<file path="config.mk">
export PLATFORM = asap7
export DESIGN_NAME = vga_draw_unit_flat
export DESIGN_NICKNAME = d
export VERILOG_FILES = /design/src/rtl/vga_draw_if.sv /design/src/rtl/vga_draw_unit.sv /design/src/flat_wrapper.sv
export SDC_FILE = /design/constraint.sdc
export NUM_CORES = 1
export LEC_CHECK = 0
export BUFFER_PORTS_ARGS = -buffer_cell BUFx4_ASAP7_75t_R
export CORE_ASPECT_RATIO = 1.75
export CORE_MARGIN = 2
export CORE_UTILIZATION = 35
export CORNER = TC
export CTS_CLUSTER_SIZE = 12
export DETAILED_ROUTE_END_ITERATION = 7
export PLACE_DENSITY_LB_ADDON = 0.05
export SKIP_LAST_GASP = 1
export SYNTH_ARGS = -nofsm -noshare
export SYNTH_HDL_FRONTEND = slang
export SYNTH_SLANG_ARGS = --single-unit
</file>
<file path="constraint.sdc">
# times in ps, capacitances in fF
create_clock -name clock -period 780 [get_ports clock]
set_input_delay 39 -clock clock [delete_from_list [all_inputs] [get_ports clock]]
set_output_delay 39 -clock clock [all_outputs]
set_load 10 [all_outputs]
</file>
<file path="src/rtl/vga_draw_if.sv">
// Draw-request bus between the CPU-side datapath and the VGA draw unit.
interface vga_draw_if;
    logic        req_valid;
    logic        req_ready;
    logic [1:0]  req_mode;
    logic [14:0] req_color;
    logic [7:0]  req_x;
    logic [6:0]  req_y;
    logic [7:0]  req_w;
    logic [6:0]  req_h;

    modport master (output req_valid, req_mode, req_color, req_x, req_y, req_w, req_h,
                    input  req_ready);
    modport slave  (input  req_valid, req_mode, req_color, req_x, req_y, req_w, req_h,
                    output req_ready);
endinterface

</file>
<file path="src/rtl/vga_draw_unit.sv">
// Rasterises pixel / rectangle / clear requests into one plot strobe per clock.
module vga_draw_unit #(
    parameter int SCREEN_W = 160,
    parameter int SCREEN_H = 120
) (
    input  logic        clock,
    input  logic        resetn,
    vga_draw_if.slave   bus,
    output logic        vga_plot,
    output logic [7:0]  vga_out_x,
    output logic [6:0]  vga_out_y,
    output logic [14:0] vga_out_color,
    output logic        busy,
    output logic        done
);
    typedef enum logic [1:0] {IDLE, DRAW, FINISH} state_t;

    state_t      state, nxt_state;
    logic [14:0] col, nxt_col;
    logic [7:0]  x0, nxt_x0, w, nxt_w, dx, nxt_dx;
    logic [6:0]  y0, nxt_y0, h, nxt_h, dy, nxt_dy;
    logic [8:0]  px;
    logic [7:0]  py;

    // Status outputs decode straight from the state register.
    assign bus.req_ready = (state == IDLE);
    assign busy          = (state != IDLE);
    assign done          = (state == FINISH);

    // Next-state, request latching and raster stepping.
    always_comb begin
        nxt_state = state;
        nxt_col   = col;
        nxt_x0    = x0;
        nxt_y0    = y0;
        nxt_w     = w;
        nxt_h     = h;
        nxt_dx    = dx;
        nxt_dy    = dy;
        case (state)
            IDLE: begin
                if (bus.req_valid) begin
                    nxt_col = bus.req_color;
                    nxt_x0  = bus.req_x;
                    nxt_y0  = bus.req_y;
                    nxt_dx  = '0;
                    nxt_dy  = '0;
                    case (bus.req_mode)
                        2'd0: begin nxt_w = 8'd1; nxt_h = 7'd1; end
                        2'd1: begin nxt_w = bus.req_w; nxt_h = bus.req_h; end
                        2'd2: begin
                            nxt_x0 = '0;
                            nxt_y0 = '0;
                            nxt_w  = 8'(SCREEN_W);
                            nxt_h  = 7'(SCREEN_H);
                        end
                        default: begin nxt_w = '0; nxt_h = '0; end
                    endcase
                    // Empty extents and the reserved mode still complete with a done pulse.
                    if (nxt_w == '0 || nxt_h == '0) nxt_state = FINISH;
                    else                            nxt_state = DRAW;
                end
            end
            DRAW: begin
                if (dx == w - 8'd1) begin
                    nxt_dx = '0;
                    if (dy == h - 7'd1) nxt_state = FINISH;
                    else                nxt_dy = dy + 7'd1;
                end else begin
                    nxt_dx = dx + 8'd1;
                end
            end
            FINISH:  nxt_state = IDLE;
            default: nxt_state = IDLE;
        endcase
        // Widened sums so pixels past the right/bottom edge are detected, not wrapped.
        px = {1'b0, nxt_x0} + {1'b0, nxt_dx};
        py = {1'b0, nxt_y0} + {1'b0, nxt_dy};
    end

    // State, latched request fields and raster counters.
    always_ff @(posedge clock) begin
        if (!resetn) begin
            state <= IDLE;
            col   <= '0;
            x0    <= '0;
            y0    <= '0;
            w     <= '0;
            h     <= '0;
            dx    <= '0;
            dy    <= '0;
        end else begin
            state <= nxt_state;
            col   <= nxt_col;
            x0    <= nxt_x0;
            y0    <= nxt_y0;
            w     <= nxt_w;
            h     <= nxt_h;
            dx    <= nxt_dx;
            dy    <= nxt_dy;
        end
    end

    // Registered pixel outputs: loaded for the pixel of the coming DRAW cycle, held otherwise.
    always_ff @(posedge clock) begin
        if (!resetn) begin
            vga_plot      <= 1'b0;
            vga_out_x     <= '0;
            vga_out_y     <= '0;
            vga_out_color <= '0;
        end else begin
            vga_plot <= (nxt_state == DRAW) && (px < 9'(SCREEN_W)) && (py < 8'(SCREEN_H));
            if (nxt_state == DRAW) begin
                vga_out_x     <= px[7:0];
                vga_out_y     <= py[6:0];
                vga_out_color <= nxt_col;
            end
        end
    end
endmodule
</file>
<file path="src/flat_wrapper.sv">
// flat-port wrapper written by rule: the top's interface ports become plain ports
module vga_draw_unit_flat 
#(
    parameter int SCREEN_W = 160,
    parameter int SCREEN_H = 120
)
  (clock, resetn, vga_plot, vga_out_x, vga_out_y, vga_out_color, busy, done, bus_req_valid, bus_req_mode, bus_req_color, bus_req_x, bus_req_y, bus_req_w, bus_req_h, bus_req_ready);
  vga_draw_if bus_i ();
  input  logic clock;
  input  logic resetn;
  output logic vga_plot;
  output logic [7:0] vga_out_x;
  output logic [6:0] vga_out_y;
  output logic [14:0] vga_out_color;
  output logic busy;
  output logic done;
  input wire logic [$bits(bus_i.req_valid)-1:0] bus_req_valid;
  input wire logic [$bits(bus_i.req_mode)-1:0] bus_req_mode;
  input wire logic [$bits(bus_i.req_color)-1:0] bus_req_color;
  input wire logic [$bits(bus_i.req_x)-1:0] bus_req_x;
  input wire logic [$bits(bus_i.req_y)-1:0] bus_req_y;
  input wire logic [$bits(bus_i.req_w)-1:0] bus_req_w;
  input wire logic [$bits(bus_i.req_h)-1:0] bus_req_h;
  output wire logic [$bits(bus_i.req_ready)-1:0] bus_req_ready;
  assign bus_i.req_valid = bus_req_valid;
  assign bus_i.req_mode = bus_req_mode;
  assign bus_i.req_color = bus_req_color;
  assign bus_i.req_x = bus_req_x;
  assign bus_i.req_y = bus_req_y;
  assign bus_i.req_w = bus_req_w;
  assign bus_i.req_h = bus_req_h;
  assign bus_req_ready = bus_i.req_ready;
  vga_draw_unit #(.SCREEN_W(SCREEN_W), .SCREEN_H(SCREEN_H)) u_core (.clock(clock), .resetn(resetn), .bus(bus_i), .vga_plot(vga_plot), .vga_out_x(vga_out_x), .vga_out_y(vga_out_y), .vga_out_color(vga_out_color), .busy(busy), .done(done));
endmodule
</file>
<file path="asap7_excerpts/config.mk">
# From asap7/config.mk (excerpt)
# The design's config.mk overrides what is set with ?=.
export DONT_USE_CELLS          = *x1p*_ASAP7* *xp*_ASAP7*
export DONT_USE_CELLS          += SDF* ICG*
export IO_PLACER_H             ?= M4
export IO_PLACER_V             ?= M5
export MIN_ROUTING_LAYER       ?= M2
export MIN_CLK_ROUTING_LAYER   ?= M4
export MAX_ROUTING_LAYER       ?= M7
</file>
<file path="asap7_excerpts/tech.lef">
# From asap7/lef/asap7_tech_1x_201209.lef (excerpt)
LAYER M2
  TYPE ROUTING ;
  DIRECTION HORIZONTAL ;
  WIDTH 0.018 ;
  PITCH 0.045 0.036 ;
END M2
LAYER M3
  TYPE ROUTING ;
  DIRECTION VERTICAL ;
  PITCH 0.036 ;
  WIDTH 0.018 ;
END M3
LAYER M4
  TYPE ROUTING ;
  DIRECTION HORIZONTAL ;
  PITCH 0.048 ;
  WIDTH 0.024 ;
END M4
LAYER M5
  TYPE ROUTING ;
  DIRECTION VERTICAL ;
  PITCH 0.048 ;
  WIDTH 0.024 ;
END M5
LAYER M6
  TYPE ROUTING ;
  DIRECTION HORIZONTAL ;
  PITCH 0.064 ;
  WIDTH 0.032 ;
END M6
LAYER M7
  TYPE ROUTING ;
  DIRECTION VERTICAL ;
  PITCH 0.064 ;
  WIDTH 0.032 ;
  TYPE ROUTING ;
  DIRECTION VERTICAL ;
END M7
# From asap7/lef/asap7sc7p5t_28_R_1x_220121a.lef (excerpt)
SITE asap7sc7p5t
  CLASS CORE ;
  SIZE 0.054 BY 0.270 ;
END asap7sc7p5t
</file>
<file path="asap7_excerpts/setRC.tcl">
# From asap7/setRC.tcl (excerpt)
# kohm/um and fF/um, for estimates until the routed wires are extracted.
set_layer_rc -layer M2 -resistance 4.62311E-02 -capacitance 1.84542E-01
set_layer_rc -layer M3 -resistance 3.63251E-02 -capacitance 1.53955E-01
set_layer_rc -layer M4 -resistance 2.03083E-02 -capacitance 1.89434E-01
set_layer_rc -layer M5 -resistance 1.93005E-02 -capacitance 1.71593E-01
set_layer_rc -layer M6 -resistance 1.18619E-02 -capacitance 1.76146E-01
set_layer_rc -layer M7 -resistance 1.25311E-02 -capacitance 1.47030E-01
set_wire_rc -signal -resistance 3.23151E-02 -capacitance 1.73323E-01
set_wire_rc -clock -resistance 5.13971E-02 -capacitance 1.44549E-01
</file>
<file path="asap7_excerpts/cells.lib">
/* Excerpt of the cell library that the flow read, with its values unchanged. It holds, for a
   selection of cell families, the type with the most instances after synthesis of run 1. It also
   covers part of the worst setup path after layout of run 1. Some of that path's arcs have their
   delay table, with only the index points near the path's slews and loads. Where several tables fit
   an arc's edges, the slowest sets its delay; tables that set no delay on this path are left out.
   The other tables are samples, cut to their first index points. All files have the units and
   conditions of the first. Other cells, attributes and tables are omitted. */
/* asap7/lib/NLDM/asap7sc7p5t_AO_RVT_TT_nldm_211120.lib.gz */
library (asap7sc7p5t_AO_RVT_TT_nldm_211120) {
  delay_model : table_lookup;
  capacitive_load_unit (1,ff);
  leakage_power_unit : "1pW";
  time_unit : "1ps";
  voltage_unit : "1V";
  nom_temperature : 25;
  nom_voltage : 0.7;
  operating_conditions (PVT_0P7V_25C) {
    process : 1;
    temperature : 25;
    voltage : 0.7;
  }
  lu_table_template (delay_template_7x7_x1) {
    variable_1 : input_net_transition;
    variable_2 : total_output_net_capacitance;
  }
  cell (AO221x2_ASAP7_75t_R) {
    area : 0.16038;
    pin (Y) {
      direction : output;
      function : "(A1 * A2) + (B1 * B2) + (C)";
      max_capacitance : 92.16;
      timing () {
        related_pin : "A2";
        timing_sense : positive_unate;
        timing_type : combinational;
        when : "(A1 * !B1 * !B2 * !C)";
        cell_rise (delay_template_7x7_x1) {
          index_1 ("20, 40");
          index_2 ("1.44, 2.88");
          values ( \
            "34.6651, 38.8477", \
            "39.5176, 43.5745" \
          );
        }
      }
    }
    pin (A1) {
      direction : input;
      capacitance : 0.47135;
    }
    pin (A2) {
      direction : input;
      capacitance : 0.437134;
    }
    pin (B1) {
      direction : input;
      capacitance : 0.517559;
    }
    pin (B2) {
      direction : input;
      capacitance : 0.484716;
    }
    pin (C) {
      direction : input;
      capacitance : 0.481283;
    }
  }
}
/* asap7/lib/NLDM/asap7sc7p5t_INVBUF_RVT_TT_nldm_220122.lib.gz */
library (asap7sc7p5t_INVBUF_RVT_TT_nldm_211120) {
  cell (INVx1_ASAP7_75t_R) {
    area : 0.04374;
    leakage_power () {
      value : 51.1588;
    }
    pin (Y) {
      direction : output;
      function : "!A";
      max_capacitance : 46.08;
    }
    pin (A) {
      direction : input;
      capacitance : 0.619928;
    }
  }
}
/* asap7/lib/NLDM/asap7sc7p5t_OA_RVT_TT_nldm_211120.lib.gz */
library (asap7sc7p5t_OA_RVT_TT_nldm_211120) {
  lu_table_template (delay_template_7x7_x1) {
    variable_1 : input_net_transition;
    variable_2 : total_output_net_capacitance;
  }
  cell (OA211x2_ASAP7_75t_R) {
    area : 0.11664;
    leakage_power () {
      value : 158.446;
    }
    pin (Y) {
      direction : output;
      function : "(A1 * B * C) + (A2 * B * C)";
      max_capacitance : 92.16;
      timing () {
        related_pin : "B";
        timing_sense : positive_unate;
        timing_type : combinational;
        when : "(A1 * !A2 * C)";
        cell_rise (delay_template_7x7_x1) {
          index_1 ("5, 10");
          index_2 ("1.44, 2.88");
          values ( \
            "26.8818, 31.0281", \
            "28.1596, 32.3016" \
          );
        }
      }
    }
    pin (A1) {
      direction : input;
      capacitance : 0.488092;
    }
    pin (A2) {
      direction : input;
      capacitance : 0.516908;
    }
    pin (B) {
      direction : input;
      capacitance : 0.393812;
    }
    pin (C) {
      direction : input;
      capacitance : 0.404454;
    }
  }
}
/* asap7/lib/NLDM/asap7sc7p5t_SEQ_RVT_TT_nldm_220123.lib */
library (asap7sc7p5t_SEQ_RVT_TT_nldm_220123) {
  lu_table_template (delay_template_7x7) {
    variable_1 : input_net_transition;
    variable_2 : total_output_net_capacitance;
  }
  power_lut_template (passive_power_template_7x1) {
    variable_1 : input_transition_time;
  }
  cell (DFFHQNx1_ASAP7_75t_R) {
    area : 0.2916;
    leakage_power () {
      value : 229.737;
    }
    pin (QN) {
      direction : output;
      function : "IQN";
      max_capacitance : 46.08;
      timing () {
        related_pin : "CLK";
        timing_sense : non_unate;
        timing_type : rising_edge;
        cell_rise (delay_template_7x7) {
          index_1 ("20, 40");
          index_2 ("1.44, 2.88, 5.76");
          values ( \
            "56.7494, 64.6866, 77.9935", \
            "62.1524, 70.0953, 83.3979" \
          );
        }
      }
    }
    pin (CLK) {
      direction : input;
      capacitance : 0.474736;
      internal_power () {
        when : "(!D * !QN)";
        fall_power (passive_power_template_7x1) {
          index_1 ("5, 10");
          values ( \
            "0.573837, 0.570405" \
          );
        }
      }
    }
    pin (D) {
      direction : input;
      capacitance : 0.558822;
    }
    ff (IQN,IQNN) {
      clocked_on : "CLK";
      next_state : "!D";
    }
  }
}
/* asap7/lib/NLDM/asap7sc7p5t_SIMPLE_RVT_TT_nldm_211120.lib.gz */
library (asap7sc7p5t_SIMPLE_RVT_TT_nldm_211120) {
  lu_table_template (delay_template_7x7_x1) {
    variable_1 : input_net_transition;
    variable_2 : total_output_net_capacitance;
  }
  power_lut_template (power_template_7x7_x1) {
    variable_1 : input_transition_time;
    variable_2 : total_output_net_capacitance;
  }
  cell (AND2x2_ASAP7_75t_R) {
    area : 0.08748;
    leakage_power () {
      value : 149.786;
    }
    pin (Y) {
      direction : output;
      function : "(A * B)";
      max_capacitance : 92.16;
      internal_power () {
        related_pin : "B";
        rise_power (power_template_7x7_x1) {
          index_1 ("5, 10, 20");
          index_2 ("1.44, 2.88");
          values ( \
            "0.175097, 0.183024", \
            "0.171715, 0.179555", \
            "0.165623, 0.170173" \
          );
        }
      }
    }
    pin (A) {
      direction : input;
      capacitance : 0.483326;
    }
    pin (B) {
      direction : input;
      capacitance : 0.526322;
    }
  }
  cell (AND4x2_ASAP7_75t_R) {
    area : 0.11664;
    pin (Y) {
      direction : output;
      function : "(A * B * C * D)";
      max_capacitance : 92.16;
      timing () {
        related_pin : "B";
        timing_sense : positive_unate;
        timing_type : combinational;
        cell_rise (delay_template_7x7_x1) {
          index_1 ("40, 80");
          index_2 ("2.88, 5.76, 11.52");
          values ( \
            "47.066, 54.6744, 67.7017", \
            "54.7035, 62.5484, 75.7512" \
          );
        }
      }
    }
    pin (A) {
      direction : input;
      capacitance : 0.594102;
    }
    pin (B) {
      direction : input;
      capacitance : 0.551155;
    }
    pin (C) {
      direction : input;
      capacitance : 0.548683;
    }
    pin (D) {
      direction : input;
      capacitance : 0.565816;
    }
  }
  cell (MAJx2_ASAP7_75t_R) {
    area : 0.13122;
    pin (Y) {
      direction : output;
      function : "(A * B) + (A * C) + (B * C)";
      max_capacitance : 92.16;
      timing () {
        related_pin : "C";
        timing_sense : positive_unate;
        timing_type : combinational;
        when : "(!A * B)";
        cell_fall (delay_template_7x7_x1) {
          index_1 ("10, 20");
          index_2 ("1.44, 2.88, 5.76");
          values ( \
            "28.7274, 32.2831, 38.1369", \
            "31.6061, 35.1627, 41.0159" \
          );
        }
      }
    }
    pin (A) {
      direction : input;
      capacitance : 0.597618;
    }
    pin (B) {
      direction : input;
      capacitance : 1.12771;
    }
    pin (C) {
      direction : input;
      capacitance : 0.95901;
    }
  }
  cell (NAND2x1_ASAP7_75t_R) {
    area : 0.08748;
    pin (Y) {
      direction : output;
      function : "(!A) + (!B)";
      max_capacitance : 46.08;
      timing () {
        related_pin : "B";
        timing_sense : negative_unate;
        timing_type : combinational;
        cell_rise (delay_template_7x7_x1) {
          index_1 ("10, 20");
          index_2 ("0.72, 1.44");
          values ( \
            "10.162, 13.1686", \
            "13.3084, 16.7799" \
          );
        }
      }
    }
    pin (A) {
      direction : input;
      capacitance : 0.990183;
    }
    pin (B) {
      direction : input;
      capacitance : 0.990331;
    }
  }
  cell (XNOR2x2_ASAP7_75t_R) {
    area : 0.16038;
    pin (Y) {
      direction : output;
      function : "(A * B) + (!A * !B)";
      max_capacitance : 92.16;
      timing () {
        related_pin : "B";
        timing_sense : positive_unate;
        timing_type : combinational;
        when : "A";
        cell_fall (delay_template_7x7_x1) {
          index_1 ("5, 10, 20, 40");
          index_2 ("1.44, 2.88, 5.76");
          values ( \
            "26.1563, 29.7694, 35.6911", \
            "27.3931, 31.0147, 36.94", \
            "29.8218, 33.4497, 39.3716", \
            "34.4441, 38.0622, 43.961" \
          );
        }
      }
    }
    pin (A) {
      direction : input;
      capacitance : 0.972655;
    }
    pin (B) {
      direction : input;
      capacitance : 0.940348;
    }
  }
}
</file>
# --- Use of the excerpt's cells after synthesis of run 1 ---
synth_cell_usage:
  columns: ["lib_cell", "count", "area_um2"]
  rows:
  - ["DFFHQNx1", 93, 27.119]
  - ["INVx1", 77, 3.368]
  - ["AND2x2", 56, 4.899]
  - ["OA211x2", 41, 4.782]
  - ["NAND2x1", 34, 2.974]
  - ["XNOR2x2", 23, 3.689]
  - ["MAJx2", 6, 0.787]
  - ["AO221x2", 1, 0.160]
  - ["AND4x2", 1, 0.117]
  - ["other types (32)", 293, 30.910]
  - ["all cells", 625, 78.805]

# --- Cell delays on the worst setup path of the routed design of run 1 ---
# With extracted wires. A load is pins plus wire; the timer also models wire resistance, so a delay can differ from the table's value at that load.
layout_launch:
  path_kind: "flip-flop to flip-flop"
  launch_clk_at_ps: 66.5
layout_arcs:
  columns: ["lib_cell", "arc", "edges", "input_wire_delay_ps", "in_slew_ps", "fanout", "load_cap_fF", "arc_delay_ps", "t_out_ps"]
  rows:
  - ["DFFHQNx1", "CLK->QN", "rise->rise", 0.0, 27.7, 6, 5.37, 78.1, 144.6]
  - ["AND4x2", "B->Y", "rise->rise", 0.5, 59.4, 5, 4.81, 55.6, 200.7]
  - ["XNOR2x2", "A->Y", "rise->fall", 0.5, 33.7, 1, 0.64, 39.7, 240.9]
  - ["OR4x1", "D->Y", "fall->fall", 0.1, 9.2, 3, 2.52, 46.4, 287.4]
  - ["AOI211x1", "B->Y", "fall->rise", 0.3, 27.2, 6, 3.88, 36.8, 324.4]
  - ["OA211x2", "C->Y", "rise->rise", 0.8, 60.7, 6, 5.32, 46.1, 371.3]
  - ["AO221x2", "A2->Y", "rise->rise", 0.2, 32.2, 2, 1.70, 38.3, 409.8]
  - ["AO32x1", "B2->Y", "rise->rise", 0.1, 17.7, 1, 1.37, 29.0, 439.0]
  - ["AOI22x1", "B1->Y", "rise->fall", 0.2, 19.6, 3, 2.49, 17.8, 456.9]
  - ["OR2x2", "B->Y", "fall->fall", 0.3, 30.0, 1, 1.06, 29.4, 486.6]
  - ["MAJx2", "C->Y", "fall->fall", 0.1, 10.2, 1, 0.99, 27.7, 514.3]
  - ["MAJx2", "C->Y", "fall->fall", 0.1, 11.1, 1, 1.54, 29.3, 543.7]
  - ["FAx1", "CI->CON", "fall->rise", 0.1, 12.9, 2, 1.69, 28.7, 572.5]
  - ["XNOR2x2", "A->Y", "rise->fall", 0.1, 49.4, 1, 0.87, 43.3, 615.9]
  - ["XNOR2x2", "B->Y", "fall->fall", 0.1, 10.3, 2, 1.65, 27.9, 643.9]
  - ["NAND2x1", "B->Y", "fall->rise", 0.1, 12.7, 1, 1.00, 12.2, 656.2]
  - ["AO211x2", "C->Y", "rise->rise", 0.1, 17.6, 1, 0.53, 23.2, 679.5]
  - ["OA211x2", "B->Y", "rise->rise", 0.0, 9.4, 1, 0.70, 25.9, 705.4]
layout_capture:
  t_arrival_ps: 705.4
  required_ps: 834.5
  setup_slack_ps: 129.1

==> metrics.csv, run 1 <==
metric,value,unit
result_of_the_run,"complete, no violations",
place_congestion,0.5552,
total_number_of_nets_in_the_final_design,736,
io_buffer_count,83,
critical-path-top-delay-family,compound AO/OA/AOI/OAI gates,
cts_hold_repair.buffers,0,
clkSlewWorstSetupHoldPaths,28,ps
share_of_yosys_cell_area_claimed_by_the_top_area_cell_type,34.41,%
layout-area-overhead-vs-synth,14.19,%
setup_repair_after_global_routing_missed_its_margin,no,
m3_length,865,um
syn-cell-area,78.81,um2
synth_commonest_cells,"DFFHQNx1, INVx1, AND2x2",
num_antenna_cells,0,
fin_skew,5.061,ps
num_vias,5331,
initial_utilization,35.92,%
critical_path.max_stage_delay,78,ps
r2r_setup_slack,129,ps
post_cts_resize_count,0,
wl_m4,125,um
detail_route.first_pass.iterations,4,
mean_syn_cell_area,0.1261,um2
largest_net_degree_at_the_start_of_global_routing,87,
filler_cell_count,1139,
critical_path.reg2reg.endpoint,u_core.vga_plot,
number_of_global_route_vias_before_repair,5137,
worst_r2r_path_depth,17,
setup_cp_type,flop to flop,
cp-end-kind,flop,
first_iter_violations,92,
placed_wire_length_estimate_after_detailed_placement,1285,um
globalRouteTotalUtil,5.747,%
die_h,23.85,um
crit_startpoint,u_core.w[1],
cts_root_buf,BUFx4,
timing.final.ws_setup,129.1,ps
netlist.top_cell.by_area,DFFHQNx1,
post-route-period-util,83.45,%
cts_max_path_buffers,2,
insertion_delay,67,ps
highest_clock_rate,1536,MHz
tritoncts,done,
critical_path.max_fanout,6,
die-width,15.34,um
critical_path.endpoint,u_core.vga_plot,
yosysSeqAreaShare,34.41,%
die_area,365.9,um2
synth_instances,625,
cpMaxStageDelayCell,DFFHQNx1,
most_frequent_cell_after_synthesis,DFFHQNx1,
crit_buf_inv,0,
maxCapViolations,0,
globalRouteOverflowTotal,0,
synth.net_count,679,
detail_route.wirelength.m2,660,um
yosysWarningCount,1,
timing_hold_violations_final,0,
worstPathCellList,"AND4x2, XNOR2x2, OR4x1, AOI211x1, OA211x2, AO221x2, AO32x1, AOI22x1, OR2x2, MAJx2, MAJx2, FAx1, XNOR2x2, XNOR2x2, NAND2x1, AO211x2, OA211x2",
peakVddDrop,1.813,mV
synth.lib_cells_used.distinct,41,
worst_path_most_repeated_cell,XNOR2x2,
total_power,351.4,uW
cts_buffers,9,
synth_ff_type,DFFHQNx1,
layout-drive-gt1-share,41.40,%
slew-limit-headroom,27.31,%
clock-sinks,93,
grt_first_pass_wirelength,2657,um
drt_drc,0,
layout_min_cycle_time,650.9,ps
synth_seq_cells,93,
ant_nets,0,
final_max_slew_viol_count,0,
final-setup-viol-count,0,
synth_area_leaders,"DFFHQNx1, AND2x2, OA211x2",
floorplan.io_pins,84,
routedWlPerCell,2.048,um
worst-slew-pin-transition,232.6,ps
hold_class,input pin to flop,
share_of_flip_flops_with_an_asynchronous_set_or_reset,0,%
timing.setup.tns,0,ps
detailedPlace.worstSlack,130.1,ps
postCtsSetupRepairBufs,0,
final_core_util,41.02,%
cp_data_arrival_time,705,ps
rows,72,
power_per_cell_area,3905,nW/um2
htreeDepth,3,
avgViaCountPerCell,6.423,
core_region,219.4,um2
startpoint_type,flop,
power.leakage,80.71,nW
drt_wl_total,1700,um
critical_path_cell_count,17,
r2r_start,u_core.w[1],
worst_path_required,835,ps
registers in the layout, indices dropped and copies added (netlist names):
name	flops
u_core.vga_out_x	8
u_core.w	8
u_core.vga_plot	1
u_core.y0	7
u_core.dy	7
u_core.vga_out_y	7
u_core.vga_out_color	15
u_core.x0	8
u_core.state	2
u_core.dx	8
u_core.col	15
u_core.h	7
cell families (layout without fill, tap and decap cells):
| group | after synthesis | count (layout) | share of synthesized area [%] |
|---|---|---|---|
| XOR/XNOR | 32 | 32 | 6.512 |
| adder cells (fa/ha/maj) | 10 | 10 | 2.035 |
| AO/OA/AOI/OAI | 160 | 160 | 24.09 |
| AND/OR/NAND/NOR | 212 | 212 | 24.24 |
| buffers and inverters | 118 | 179 | 8.714 |
| flip-flops | 93 | 93 | 34.41 |
cell type report:
type	instances	area, um2	share of cell area (%)
clock inverters	2	0.1750	0.1944
well taps	144	4.199	4.666
clock buffers	13	1.516	1.685
multi-input cells	414	44.82	49.81
repair buffers	86	8.733	9.705
inverters	78	3.426	3.808
flip-flops and latches	93	27.12	30.14
layout by cell type, fill, tap and decap left out, drive strengths merged, types with 23 or more instances in the layout:
cell type | netlist | final
INV | 78 | 80
AO21 | 41 | 41
AND2 | 56 | 56
NOR2 | 40 | 40
XNOR2 | 23 | 23
AND3 | 27 | 27
NAND2 | 34 | 34
BUF | 40 | 99
OA211 | 41 | 41
DFFHQN | 93 | 93
where the power goes:
part,internal (mW),switching [mW]
Sequential,0.154,0.00515
Clock,0.0365,0.0479
Combinational,0.0468,0.0606
Total,0.238,0.114
tightest hold or removal path, cell delays in order:
cell     delay [ps]
BUFx4            22
AOI22x1          16
NOR2x1           11
routing by layer:
layer / vias to the layer above / part of all wire, % / track usage, %
M7: - / 0 / 0
M3: 191 / 51 / 12.23
M4: 35 / 7.4 / 2.010
M2: 2898 / 39 / 11.84
M1: 2207 / - / -
M5: 0 / 2.9 / 1.735
M6: 0 / 0 / 0
stage by stage:
step                      hold WS [ps]  cells  area (um2)
final                            6.883    830       89.99
after global routing             2.225    830       89.99
after CTS                        5.098    830       89.99
after detailed placement         60.19    815       88.30
after global placement           59.20    815       88.30
after floorplan                  52.78    625       78.80
worst min-delay path by stage:
stage,from,endpoint,slack [ps],depth (start not counted)
floorplan,bus_req_y[6],u_core.y0[6],53,2
global placement,u_core.vga_out_x[6],u_core.vga_out_x[6],59,1
detailed placement,u_core.vga_out_x[6],u_core.vga_out_x[6],60,1
CTS,bus_req_y[6],u_core.y0[6],5,3
global route,bus_req_y[6],u_core.y0[6],2,3
finish,bus_req_y[6],u_core.y0[6],7,3
(Power assumes the default switching activity.)
==> inputs of run 2 (changes only) <==
==> constraint.sdc (replaced) <==
# times in ps, capacitances in fF
create_clock -name clock -period 610 [get_ports clock]
set_input_delay 30.5 -clock clock [delete_from_list [all_inputs] [get_ports clock]]
set_output_delay 30.5 -clock clock [all_outputs]
set_load 10 [all_outputs]
==> run 2 against run 1 <==
- non-clock buffer count rose by 40
- combinational power rose by 33%
- total power rose by 33%
- critical endpoint unchanged
==> metrics.csv, run 2 (same netlist as run 1, synthesis figures left out) <==
metric,value,unit
final_core_util,42.84,%
cp_data_arrival_time,660,ps
worst-slew-pin-transition,178.9,ps
critical_path.max_fanout,6,
fin_skew,4.706,ps
placed_wire_length_estimate_after_detailed_placement,1314,um
cts_max_path_buffers,2,
peakVddDrop,3.388,mV
number_of_global_route_vias_before_repair,5252,
grt_first_pass_wirelength,2686,um
tritoncts,done,
clkSlewWorstSetupHoldPaths,28,ps
drt_drc,0,
power_frac_clock,25.8,%
hold_class,input pin to flop,
first_iter_violations,101,
core_region,219.4,um2
insertion_delay,68,ps
initial_utilization,35.92,%
cp-end-kind,flop,
crit_buf_inv,1,
ant_nets,0,
io_buffer_count,83,
setup_repair_after_global_routing_missed_its_margin,yes,
worst_path_required,674,ps
rows,72,
cpMaxStageDelayCell,DFFHQNx2,
detail_route.first_pass.iterations,4,
result_of_the_run,"complete, no violations",
routedWlPerCell,1.982,um
largest_net_degree_at_the_start_of_global_routing,87,
clock-sinks,93,
p_comb_share,30.4,%
p_int,318.9,uW
avgViaCountPerCell,6.286,
cts_root_buf,BUFx4,
layout-area-overhead-vs-synth,19.26,%
die-width,15.34,um
critical_path.max_stage_delay,73,ps
timing_hold_violations_final,0,
final-setup-viol-count,0,
power_per_cell_area,4956,nW/um2
place_congestion,0.5468,
drt_wl_total,1724,um
highest_clock_rate,1678,MHz
sw_frac_of_total,31.53,%
die_h,23.85,um
final-instance-count-excl-fill,870,
total_power,465.8,uW
total_number_of_nets_in_the_final_design,776,
dp.cells,839,
slew-limit-headroom,44.08,%
sequential_fraction_of_design_power,43.7,%
critical-path-top-delay-family,simple AND/OR/NAND/NOR gates,
worst_path_most_repeated_cell,XNOR2x2,
top_regs,"u_core.col x15, u_core.vga_out_color x15",
globalRouteTotalUtil,5.810,%
hold-worst-slack,4.036,ps
post-route-period-util,97.70,%
worstPathCellList,"AND3x1, XNOR2x2, OR3x1, OR3x1, OA211x2, BUFx6f, NAND2x1, AO32x1, AOI22x1, OR2x2, MAJx2, MAJx2, FAx1, XNOR2x2, XNOR2x2, NAND2x1, AO211x2, OA211x2",
die_area,365.9,um2
layout-drive-gt1-share,45.04,%
num_vias,5469,
maxCapViolations,0,
globalRouteOverflowTotal,0,
mostFrequentLayoutCells,"BUFx4, DFFHQNx1, INVx1",
netSwitchingPower,146.9,uW
htreeDepth,3,
layout_min_cycle_time,596.0,ps
num_antenna_cells,0,
cts_buffers,9,
power.leakage,88.96,nW
final_max_slew_viol_count,0,
setup_cp_type,flop to flop,
startpoint_type,flop,
floorplan.io_pins,84,
-- run 2: worst paths after layout --
kind,startpoint,to,slack [ps],depth (start not counted)
setup reg to reg,u_core.h[1],u_core.vga_plot,14,18
hold / removal,bus_req_w[4],u_core.w[4],4,3
hold reg to reg,u_core.vga_out_y[3],u_core.vga_out_y[3],58,1
setup / recovery,u_core.h[1],u_core.vga_plot,14,18
-- run 2: metrics by stage --
| stage | setup TNS [ps] | setup WS [ps] | cell area (um2) |
|---|---|---|---|
| after detailed placement | 0 | 0.9976 | 90.59 |
| after CTS | 0 | 3.732 | 92.71 |
| after floorplan | -3.990 | -3.990 | 78.88 |
| after global placement | 0 | 4.114 | 90.59 |
| final | 0 | 14.02 | 93.98 |
| after global routing | -4.930 | -4.930 | 93.98 |
-- run 2: area by class of cell --
cell class	count	area, um2
sequential	93	27.13
fill	1162	125.4
tap	144	4.199
timing repair buffer	126	12.36
clock inverter	1	0.1021
inverter	78	3.441
multi-input combinational	414	44.88
clock buffer	14	1.866
-- run 2: power groups by stage --
stage          Clock [mW]  Sequential (mW)  Combinational, mW
2_1_floorplan           0            0.211              0.110
3_3_place_gp            0            0.212              0.142
3_5_place_dp            0            0.212              0.142
4_1_cts             0.123            0.204              0.143
5_1_grt             0.128            0.204              0.149
6_report            0.120            0.204              0.142
-- run 2: layer usage --
metal,global-route usage (%),wire length [um],up-vias
M4,2.065,120,42
M2,11.98,684,2971
M3,12.13,857,168
M5,2.009,60,0
M6,0,0,0
M1,-,-,2288
M7,0,0,-
-- run 2: repair_timing --
action / CTS / global route
setup endpoints to repair: 1 / 1
hold buffers: 1 / 2
hold endpoints to repair: 1 / 2
setup buffers: 1 / 12
gates resized for setup: 0 / 1
pin swaps: 0 / 17
-- run 2: worst reg2reg max path, stage delays in order, from the launching register on --
cell and delay (ps):
DFFHQNx2 73, AND3x1 32, XNOR2x2 36, OR3x1 35, OR3x1 39, OA211x2 43, BUFx6f 22, NAND2x1 14
AO32x1 28, AOI22x1 16, OR2x2 28, MAJx2 28, MAJx2 28, FAx1 29, XNOR2x2 44, XNOR2x2 31
NAND2x1 10, AO211x2 23, OA211x2 36
==> inputs of run 3 (changes only) <==
--- a/config.mk
+++ b/config.mk
@@ -10,8 +10,10 @@
 export CORE_MARGIN = 2
 export CORE_UTILIZATION = 35
 export CORNER = TC
+export CTS_BUF_LIST = BUFx16f_ASAP7_75t_R
 export CTS_CLUSTER_SIZE = 12
 export DETAILED_ROUTE_END_ITERATION = 7
+export GPL_ROUTABILITY_DRIVEN = 1
 export PLACE_DENSITY_LB_ADDON = 0.05
 export SKIP_LAST_GASP = 1
 export SYNTH_ARGS = -nofsm -noshare
==> constraint.sdc (replaced) <==
# times in ps, capacitances in fF
create_clock -name clock -period 730 [get_ports clock]
set_input_delay 36.5 -clock clock [delete_from_list [all_inputs] [get_ports clock]]
set_output_delay 36.5 -clock clock [all_outputs]
set_load 10 [all_outputs]
==> run 3 against run 2 <==
- clock power grew 24%
- highest routed layer unchanged
- clock skew grew 0.39 ps
- critical path type unchanged
- combinational power shrank 19%
==> metrics.csv, run 3 (same netlist as run 1, synthesis figures left out) <==
metric,value,unit
final-instance-count-excl-fill,831,
rows,72,
result_of_the_run,"complete, no violations",
r2r_setup_slack,82,ps
dp.cells,815,
wl_m4,117,um
place_area,88.30,um2
slew-limit-headroom,27.88,%
cp-end-kind,flop,
timing.setup.tns,0,ps
worst-slew-pin-transition,230.8,ps
worst_path_required,773,ps
number_of_global_route_vias_before_repair,5006,
m3_length,852,um
post_cts_resize_count,0,
worst_r2r_path_depth,17,
critical_path.max_stage_delay,74,ps
filler_cell_count,1172,
final_max_slew_viol_count,0,
drt_wl_total,1682,um
die_h,23.85,um
whs_endpoint,u_core.y0[6],
mostFrequentLayoutCell,DFFHQNx1,
largest_net_degree_at_the_start_of_global_routing,87,
routedWlPerCell,2.024,um
first_iter_violations,74,
crit_buf_inv,0,
cts_max_path_buffers,2,
total_number_of_nets_in_the_final_design,736,
whs_path_depth,3,
htreeDepth,3,
setup_repair_after_global_routing_missed_its_margin,no,
worstPathCellList,"AND4x2, XNOR2x2, OR4x1, AOI211x1, OA211x2, AO221x2, AO32x1, AOI22x1, OR2x2, MAJx2, MAJx2, FAx1, XNOR2x2, XNOR2x2, NAND2x1, AO211x2, OA211x2",
placed_wire_length_estimate_after_detailed_placement,1277,um
peakVddDrop,3.168,mV
min-delay-start,bus_req_y[6],
place_congestion,0.5587,
cts_hold_repair.buffers,0,
clkSlewWorstSetupHoldPaths,12,ps
layout-drive-gt1-share,41.05,%
critical-path-top-delay-family,compound AO/OA/AOI/OAI gates,
insertion_delay,50,ps
cpMaxStageDelayCell,DFFHQNx1,
post-route-period-util,88.75,%
finish.instance_area,91.62,um2
critical_path.reg2reg.endpoint,u_core.vga_plot,
maxCapViolations,0,
area.sequential,27.12,um2
highest_clock_rate,1543,MHz
core_region,219.4,um2
area_of_combinational_cells_with_multiple_inputs,44.82,um2
globalRouteTotalUtil,5.670,%
cts_buffers,9,
tritoncts,done,
cp_data_arrival_time,690,ps
power.leakage,83.62,nW
final-setup-viol-count,0,
drt_drc,0,
fin_skew,5.097,ps
die_area,365.9,um2
top_regs,"u_core.col x15, u_core.vga_out_color x15",
cts_root_buf,BUFx16f,
avgViaCountPerCell,6.400,
ant_nets,0,
layout_min_cycle_time,647.9,ps
setup_cp_type,flop to flop,
num_vias,5318,
clock-sinks,93,
floorplan.io_pins,84,
detail_route.wirelength.m2,664,um
globalRouteOverflowTotal,0,
power_per_cell_area,4763,nW/um2
grt_first_pass_wirelength,2629,um
topRoutingLayerUsed,M5,
io_buffer_count,83,
worst_path_most_repeated_cell,XNOR2x2,
layout-area-overhead-vs-synth,16.26,%
postCtsSetupRepairBufs,0,
initial_utilization,35.92,%
timing_hold_violations_final,0,
mostFrequentLayoutCells,"DFFHQNx1, BUFx4, INVx1",
num_antenna_cells,0,
detail_route.first_pass.iterations,2,
startpoint_type,flop,
hold_class,input pin to flop,
critical_path.max_fanout,6,
r2r_start,u_core.w[1],
die-width,15.34,um
-- run 3: cell count changes in the layout (fill, tap and decap cells not counted), moves of 2 or more --
cell / before / now
BUFx6f: 3 / 0
BUFx3: 37 / 3
INVx1: 76 / 80
BUFx16f: 0 / 9
BUFx2: 4 / 0
BUFx4f: 2 / 0
BUFx4: 92 / 83
INVx3: 0 / 2
-- run 3: layout make-up --
class / count / area share (%)
multi-input cells: 414 / 48.92
repair buffers: 86 / 9.532
flip-flops and latches: 93 / 29.60
clock buffers: 9 / 3.151
well taps: 144 / 4.583
inverters: 78 / 3.740
clock inverters: 7 / 0.4774
-- run 3: stage by stage --
stage | utilization (%) | hold WS, ps | total power, mW | setup slack (ps)
floorplan | - | 50.28 | 0.2686 | 68.65
global placement | 40.24 | 58.40 | 0.2928 | 85.74
detailed placement | 40.24 | 59.13 | 0.2931 | 80.21
CTS | 41.76 | 23.71 | 0.4415 | 78.97
global route | 41.76 | 22.78 | 0.4498 | 64.49
finish | 41.76 | 25.77 | 0.4364 | 82.12
-- run 3: how the worst max path moves through the flow --
stage                       to  depth (start not counted)       startpoint
2_1_floorplan  u_core.vga_plot                         19  u_core.state[1]
3_3_place_gp   u_core.vga_plot                         17      u_core.w[1]
3_5_place_dp   u_core.vga_plot                         17      u_core.w[1]
4_1_cts        u_core.vga_plot                         17      u_core.w[1]
5_1_grt        u_core.vga_plot                         17      u_core.w[1]
6_report       u_core.vga_plot                         17      u_core.w[1]
-- run 3: worst reg2reg max path: stages (launching register included) --
cell	delay [ps]
DFFHQNx1	74
AND4x2	56
XNOR2x2	40
OR4x1	46
AOI211x1	37
OA211x2	47
AO221x2	38
AO32x1	28
AOI22x1	17
OR2x2	29
MAJx2	28
MAJx2	30
FAx1	30
XNOR2x2	44
XNOR2x2	30
NAND2x1	10
AO211x2	22
OA211x2	34
-- run 3: power breakdown --
| part | switching (mW) | total (mW) | internal (mW) |
|---|---|---|---|
| Clock | 0.0612 | 0.149 | 0.0874 |
| Combinational | 0.0647 | 0.115 | 0.0500 |
| Sequential | 0.00549 | 0.173 | 0.168 |
| Total | 0.131 | 0.436 | 0.305 |
-- run 3: metal layers --
metal,global-route usage (%),vias up
M1,-,2208
M2,11.55,2889
M3,12.25,186
M4,1.890,35
M5,1.691,0
M6,0,0
M7,0,-
